==> src/rtl/rdma_rc_ack_slot.sv <==
// rtl/rdma_rc_ack_slot.sv - one-entry ACK/NAK response buffer
//
// Purpose: holds a single pending response; a newer candidate replaces a
//          queued ACK, a NAK replaces a queued ACK, an ACK never replaces a
//          queued NAK.
// Ports:   clk, rst_n           - clock, async active-low reset
//          i_clear              - drop any pending response
//          i_cand_valid/nak/psn - new response candidate
//          i_ready              - consumer accepts current response
//          o_valid/o_is_nak/o_psn - pending response
module rdma_rc_ack_slot #(
   parameter int PSN_WIDTH = 24
) (
   input  logic                 clk,
   input  logic                 rst_n,
   input  logic                 i_clear,
   input  logic                 i_cand_valid,
   input  logic                 i_cand_nak,
   input  logic [PSN_WIDTH-1:0] i_cand_psn,
   input  logic                 i_ready,
   output logic                 o_valid,
   output logic                 o_is_nak,
   output logic [PSN_WIDTH-1:0] o_psn
);
   logic                 r_valid;
   logic                 r_is_nak;
   logic [PSN_WIDTH-1:0] r_psn;
   logic                 w_load;

   // Load when empty, when the current entry leaves this cycle, or when the
   // candidate is allowed to overwrite (only an ACK over a NAK is refused).
   assign w_load = i_cand_valid & (~r_valid | i_ready | i_cand_nak | ~r_is_nak);

   always_ff @(posedge clk or negedge rst_n) begin
      if (!rst_n) begin
         r_valid  <= 1'b0;
         r_is_nak <= 1'b0;
         r_psn    <= '0;
      end else if (i_clear) begin
         r_valid  <= 1'b0;
         r_is_nak <= 1'b0;
         r_psn    <= '0;
      end else if (w_load) begin
         r_valid  <= 1'b1;
         r_is_nak <= i_cand_nak;
         r_psn    <= i_cand_psn;
      end else if (r_valid && i_ready) begin
         r_valid  <= 1'b0;
      end
   end

   assign o_valid  = r_valid;
   assign o_is_nak = r_is_nak;
   assign o_psn    = r_psn;
endmodule

==> config.mk <==
export PLATFORM = ihp-sg13g2
export DESIGN_NAME = rdma_rc_ack_slot
export DESIGN_NICKNAME = d
export VERILOG_FILES = /design/src/rtl/rdma_rc_ack_slot.sv
export SDC_FILE = /design/constraint.sdc
export NUM_CORES = 1
export LEC_CHECK = 0
export BUFFER_PORTS_ARGS = -buffer_cell sg13g2_buf_4
export CORE_MARGIN = 20
export CORE_UTILIZATION = 50
export CTS_CLUSTER_DIAMETER = 60
export DETAILED_ROUTE_END_ITERATION = 10
export GPL_TIMING_DRIVEN = 0
export PLACE_DENSITY = 0.95
export SYNTH_ARGS = -nofsm -noshare
export SYNTH_HDL_FRONTEND = slang
export SYNTH_SLANG_ARGS = --single-unit
==> constraint.sdc <==
create_clock -name clk -period 1.4 [get_ports clk]
set_input_delay 0.14 -clock clk [delete_from_list [all_inputs] [get_ports clk]]
set_output_delay 0.14 -clock clk [all_outputs]
set_load 0.02 [all_outputs]
* Word-level counts from Yosys, hierarchy flattened
Cells that the tools add are included.
** Storage, ports and cells
- Memories :: 0
- RAM bits :: 0
- Latch bits :: 0
- Input bits :: 30
- Memory bits (read-only) :: 0
- Bits in registers :: 26
** Cells by class
- Reduce and logical (&&, ||, !) cells :: 3
- Shifts and indexed selects :: 0
- Muxes and demuxes :: 7
- Bitwise gates (word level) :: 6
- Multiply operators :: 0
- Divide/modulo/power cells :: 0
- Add/subtract/negate cells :: 0
- Order comparisons :: 0
- Equal/unequal tests :: 0
** Operators with widths (count)
- 2-to-1 mux 24 bit :: 2
- 2-to-1 mux 1 bit :: 5
- bitwise OR 1 bit :: 3
- nonzero test 3 bit :: 1
- inverter 1 bit :: 2
- nonzero test 2 bit :: 1
- AND 1 bit :: 1
- logical AND 1 bit :: 1

* Logic depth before layout (Yosys ltp)
Gate-level depths: netlist of the first run.
- Depth after elaboration :: 7
- Depth in mapped cells :: 6
- Mapped depth without buffers :: 4

* Least setup slack after synthesis of the first run
OpenSTA, ideal clock, no wires.
- Path kind :: register -> register
- Start :: reg r_is_nak, in the netlist o_is_nak
- End :: reg r_is_nak, in the netlist o_is_nak
- Stages on the path, launching flop included :: 7
- Data arrival time :: 776 ps
- Path slack :: 497 ps
- Required time :: 1274 ps
- Path buffers :: 2
- Setup time :: 126 ps
- Cells stage by stage :: dfrbpq_1 > nor2b_2 > a21oi_1 > or2_1 > buf_8 > buf_16 > o21ai_1
** Between the ends
- Cells in the longest elaborated chain, start to end :: 4
** Ends and longest elaborated chain
- from (decl) :: line 26 : logic r_is_nak;
- from (signal assigned) :: line 45 : r_is_nak <= i_cand_nak;
- inverter 1 bit :: line 32 : assign w_load = i_cand_valid & (~r_valid | i_ready | i_cand_nak | ~r_is_nak);
- bitwise OR 1 bit :: line 32
- AND 1 bit :: line 32
- nonzero test 2 bit (no line)
No other way between the ends.
A chain may end at the register's enable or synchronous reset.

* Final worst setup path of the first run
Same ends and word-level chain as after synthesis.

==> impl_metrics.env, run 1 <==
export IMPL_die_area_mm2=0.0108
export IMPL_drtAntennaViolNets=0
export IMPL_wirelength_mm=4.88
export IMPL_grt_pass1_wl_mm=7.50
export IMPL_syn_inst=115
export IMPL_cp_max_fo=8
export IMPL_ys_types=12
export IMPL_timing_fmax_mhz=876
export IMPL_synth_top_cell_by_area="dfrbpq_1"
export IMPL_drive_gt1_frac=0.355
export IMPL_grt_overflow=0
export IMPL_hpwl_mm=4.06
export IMPL_crit_required_ns=1.47
export IMPL_routabilityCongestion=0.541
export IMPL_seqPwrFrac=0.707
export IMPL_synth_flop_cell="dfrbpq_1"
export IMPL_rows=16
export IMPL_fill_cells=149
export IMPL_avgSynthCellArea_um2=17.7
export IMPL_finalCriticalPeriod_ns=1.14
export IMPL_syn_to_final_growth_pct=45.1
export IMPL_slew_headroom=0.900
export IMPL_grt_max_degree=9
export IMPL_yosys_area_share_xor_xnor=0
export IMPL_p_sw_frac=0.178
export IMPL_tns_ns=0
export IMPL_ys_seq_area_frac=0.625
export IMPL_antenna_found_initial=0
export IMPL_synth_common_cells="dfrbpq_1, inv_1, nand2_1, o21ai_1"
export IMPL_synth_area_mm2=0.00204
export IMPL_power_share_clock=0.157
export IMPL_p_int_mw=1.23
export IMPL_nWellTaps=0
export IMPL_nNetsFinal=216
export IMPL_ys_warn_count=1
export IMPL_cts_made_buffers=5
export IMPL_htreeDepth=2
export IMPL_worst_pin_slew_ns=0.250
export IMPL_ys_seq_elements=26
export IMPL_cts_setup_buffers=0
export IMPL_fin_crit_sh=0.815
export IMPL_viasPerCell=5.26
export IMPL_comb_power_share=0.136
export IMPL_grt_pass1_vias=993
export IMPL_placed_cells=179
export IMPL_ios=56
export IMPL_synth_nets=145
export IMPL_insertion_delay_ns=0.21
export IMPL_synthMuxAreaShare=0
export IMPL_synth_simple_area_share=0.115
export IMPL_vias=978
export IMPL_hold_buffers=0
export IMPL_dieHeight_um=104
export IMPL_drv_slew=0
export IMPL_drt_iter0_drc=33
export IMPL_root_buffer="buf_2"
export IMPL_ir_worst_vdd_v=0.00543
export IMPL_wl_per_cell_um=26.2
export IMPL_cp_arrival_ns=1.22
export IMPL_clock_sinks=26
export IMPL_clk_pin_slew_ns=0.08
export IMPL_cts_tree="done"
export IMPL_io_buffers=55
export IMPL_status="finished clean"
export IMPL_fanout_violations=0
export IMPL_instances_no_fill=186
export IMPL_start_util=0.532
export IMPL_core_area_mm2=0.00383
export IMPL_post_cts_resized=0
export IMPL_endpoint_kind="flip-flop"
export IMPL_diodes=0
export IMPL_synth_comb_area_leader="buffers and inverters"
export IMPL_switchingPower_mw=0.266
export IMPL_netlist_area_leader_share=0.625
export IMPL_maxCapViolCount=0
export IMPL_hold_viol_final=0
export IMPL_rsz0062_at_grt="no"
export IMPL_whs_ns=0.0489
export IMPL_min_path_type="in2reg"
export IMPL_p_per_area_mw_per_mm2=506
export IMPL_synth_area_leaders="dfrbpq_1, o21ai_1, nand2_1"
export IMPL_die_x_um=104
export IMPL_finalClockSkew_ns=0.00815
export IMPL_clockBufferDepth=2
export IMPL_p_leak_nw=84.3
export IMPL_crit_type="reg2reg"
export IMPL_synth_compound_area_frac=0.127
export IMPL_setup_viol=0
export IMPL_grt_usage=0.0670
export IMPL_cp_start_kind="flip-flop"
export IMPL_detail_route_first_pass_iterations=4
export IMPL_drc=0
[sequential cells by signal (all words and copies together) (netlist names)]
signal and count:
o_is_nak 1, o_psn 24, o_valid 1
[layer usage]
metal   wire, µm  global-route usage
Metal2      2930               0.192
Metal3      1860              0.0902
Metal4        95                   0
Metal5         0                   0
[final cells by class]
cell class	count	area, µm²	area share
plain buffers	5	129	0.0436
clock buffers	5	45.4	0.0153
clock inverters	2	10.9	0.00368
inverters	26	142	0.0479
multi-input cells	58	494	0.167
flip-flops and latches	26	1270	0.431
repair buffers	64	864	0.292
[cells in the final DEF (no fill, tap or decap)]
cell type,n
buf_16,2
dfrbpq_1,26
inv_1,28
buf_8,1
nand2b_1,2
nand2_1,25
buf_1,11
buf_4,55
a21oi_2,1
nor2b_2,2
or2_1,1
a21oi_1,2
o21ai_1,25
buf_2,5
[critical path: stages, from the launching register on]
cell and delay, ns:
dfrbpq_1 0.23, nor2b_2 0.14, a21oi_1 0.07, or2_1 0.12
buf_8 0.10, buf_16 0.07, buf_1 0.14, o21ai_1 0.13
[logic make-up (layout without fill, tap and decap cells)]
group / after synthesis / count (layout)
buffers and inverters: 31 / 102
AOI/OAI and AO/OA: 28 / 28
DFF: 26 / 26
and+or+nand+nor: 30 / 30
[power groups by stage]
stage | Clock, mW | Sequential [mW] | Combinational, mW
floorplan | 0 | 1.10 | 0.0548
global route | 0.267 | 1.06 | 0.219
detailed placement | 0 | 1.08 | 0.205
finish | 0.234 | 1.06 | 0.204
global placement | 0 | 1.08 | 0.192
CTS | 0.238 | 1.06 | 0.206
[path summary, 6_finish.rpt]
| kind | startpoint | to | slack (ns) | cells after the start |
|---|---|---|---|---|
| min in group asynchronous | rst_n | o_psn[4] | 0.38 | 3 |
| setup / recovery | o_is_nak | o_is_nak | 0.26 | 7 |
| hold / removal | i_clear | o_valid | 0.05 | 2 |
| setup reg to reg | o_is_nak | o_is_nak | 0.26 | 7 |
| hold reg to reg | o_psn[10] | o_psn[10] | 0.31 | 2 |
| max in group asynchronous | rst_n | o_psn[16] | 0.89 | 3 |
[through the flow]
step,utilization,total power [mW],setup WS [ns],instance area (µm²)
floorplan,-,1.16,0.497,2040
global placement,0.740,1.27,0.491,2840
detailed placement,0.757,1.28,0.275,2900
CTS,0.772,1.50,0.244,2960
global route,0.772,1.54,0.182,2960
finish,0.772,1.50,0.259,2960
No activity file was read; power rests on OpenSTA's default activity.
==> inputs of run 2 (changes only) <==
CORE_UTILIZATION = 42   (was 50)
PLACE_DENSITY = 0.87   (was 0.95)
clock period = 1 ns   (was 1.4 ns; I/O delays follow)
==> run 2 against run 1 <==
Net effect:
- die area up 12%
- non-clock buffer count is 8 higher
- hold slack got worse by 0.0039 ns
- first-iteration DRC count up 110%
- register-to-register slack worse by 0.26 ns
- critical path depth did not move
- power up 42%
- clock-buffer cell count is the same
- clock power grew 36%
- largest power group unchanged
==> impl_metrics.env, run 2 (synthesis gave the netlist of run 1 again) <==
export IMPL_htreeDepth=2
export IMPL_register_area_mm2=0.00128
export IMPL_timing_fmax_mhz=1000
export IMPL_worst_pin_slew_ns=0.228
export IMPL_setup_viol=0
export IMPL_nWellTaps=0
export IMPL_reg2reg_to="o_psn[7]"
export IMPL_drt_metal2_wl_mm=2.80
export IMPL_layout_setup_ws_ns=0.00141
export IMPL_hold_viol_final=0
export IMPL_cp_max_fo=8
export IMPL_finalClockSkew_ns=0.00184
export IMPL_routabilityCongestion=0.589
export IMPL_crit_end="o_psn[7]"
export IMPL_fill_cells=209
export IMPL_syn_to_final_growth_pct=53.0
export IMPL_cp_start_kind="flip-flop"
export IMPL_status="finished clean"
export IMPL_crit_required_ns=1.08
export IMPL_r2r_cells=7
export IMPL_clock_sinks=26
export IMPL_cp_arrival_ns=1.08
export IMPL_hpwl_mm=3.99
export IMPL_io_buffers=55
export IMPL_critPathLaunch="o_valid"
export IMPL_die_area_mm2=0.0120
export IMPL_final_common_cell="buf_4"
export IMPL_p_leak_nw=112
export IMPL_final_util=0.702
export IMPL_antenna_found_initial=0
export IMPL_viasPerCell=5.06
export IMPL_multi_input_area_um2=499
export IMPL_drv_slew=0
export IMPL_wl_per_cell_um=25.9
export IMPL_metal4WireLength_um=67
export IMPL_drc=0
export IMPL_endpoint_kind="flip-flop"
export IMPL_vias=981
export IMPL_maxCapViolCount=0
export IMPL_dieHeight_um=110
export IMPL_dp_slack_ns=-0.101
export IMPL_root_buffer="buf_2"
export IMPL_grt_pass1_wl_mm=7.76
export IMPL_grt_overflow=0
export IMPL_largest_reg_flops=24
export IMPL_p_per_area_mw_per_mm2=679
export IMPL_worstReg2RegStart="o_valid"
export IMPL_die_x_um=110
export IMPL_slew_headroom=0.909
export IMPL_rrSetupSlack_ns=0.001
export IMPL_diodes=0
export IMPL_rsz0062_at_grt="yes"
export IMPL_drtAntennaViolNets=0
export IMPL_ir_worst_vdd_v=0.00591
export IMPL_ios=56
export IMPL_nNetsFinal=224
export IMPL_clockBufferDepth=2
export IMPL_final_cell_mix="buf_4, inv_1, nand2_1, o21ai_1, dfrbpq_1"
export IMPL_grt_pass1_vias=1068
export IMPL_wirelength_mm=5.02
export IMPL_start_util=0.459
export IMPL_wl_metal3_mm=2.15
export IMPL_drt_iter0_drc=69
export IMPL_min_path_type="in2reg"
export IMPL_drive_gt1_frac=0.387
export IMPL_cts_made_buffers=5
export IMPL_fin_crit_sh=0.999
export IMPL_rows=17
export IMPL_core_area_mm2=0.00444
export IMPL_clk_pin_slew_ns=0.07
export IMPL_grt_max_degree=9
export IMPL_detail_route_first_pass_iterations=3
export IMPL_finalCriticalPeriod_ns=0.999
export IMPL_crit_type="reg2reg"
export IMPL_fanout_violations=0
export IMPL_cts_tree="done"
export IMPL_grt_usage=0.0615
export IMPL_insertion_delay_ns=0.20
run 2: cell count changes in the layout (fill, tap and decap cells not counted), sizes merged:
cell / previous run / this run
dlygate4sd3: 0 / 1
buf: 74 / 81
run 2: report_power, final:
part           switching [mW]  internal [mW]
Combinational           0.137          0.179
Sequential             0.0202           1.46
Clock                   0.212          0.107
Total                   0.369           1.75
run 2: worst min path at each step:
stage / slack, ns / to / start / cells after the start
final: 0.05 / o_psn[12] / i_cand_psn[12] / 3
after global routing: 0.02 / o_psn[2] / i_cand_psn[2] / 3
after CTS: 0.004 / o_valid / i_clear / 2
after detailed placement: 0.24 / o_valid / i_clear / 2
after global placement: 0.23 / o_valid / i_clear / 2
after floorplan: 0.15 / o_valid / i_clear / 1
run 2: stage by stage:
stage	instance area [µm²]	power, mW	std cells	setup TNS (ns)	hold WS (ns)
floorplan	2040	1.62	115	0	0.153
global placement	2840	1.78	170	0	0.231
detailed placement	2890	1.80	178	-1.35	0.235
CTS	3010	2.11	188	0	0.00445
global route	3120	2.19	194	-0.907	0.0202
finish	3120	2.12	194	0	0.0451
run 2: what timing repair did:
item                       4_1_cts  5_1_grt
hold buffers                     0        1
hold endpoints to repair         0        1
setup buffers                    3        5
gates resized for setup         10        5
setup endpoints to repair       16       20
pin swaps                        3        4
run 2: cell type report:
cell class,instances,area share
multi-input cells,58,0.160
inverters,26,0.0454
repair buffers,72,0.325
clock buffers,5,0.0146
plain buffers,5,0.0419
clock inverters,2,0.00349
flip-flops and latches,26,0.410
run 2: critical path, cell delays in order (launching register included):
cell	delay [ns]
dfrbpq_2	0.21
nor2b_2	0.14
a21oi_2	0.08
or2_1	0.13
buf_8	0.09
buf_16	0.08
buf_16	0.07
o21ai_1	0.08
run 2: per-layer routing:
layer / global-route usage / part of all wire / vias up
Metal5: 0 / 0 / -
Metal4: 0 / 0.013 / 0
Metal3: 0.0881 / 0.43 / 13
Metal2: 0.168 / 0.56 / 442
Metal1: - / - / 526
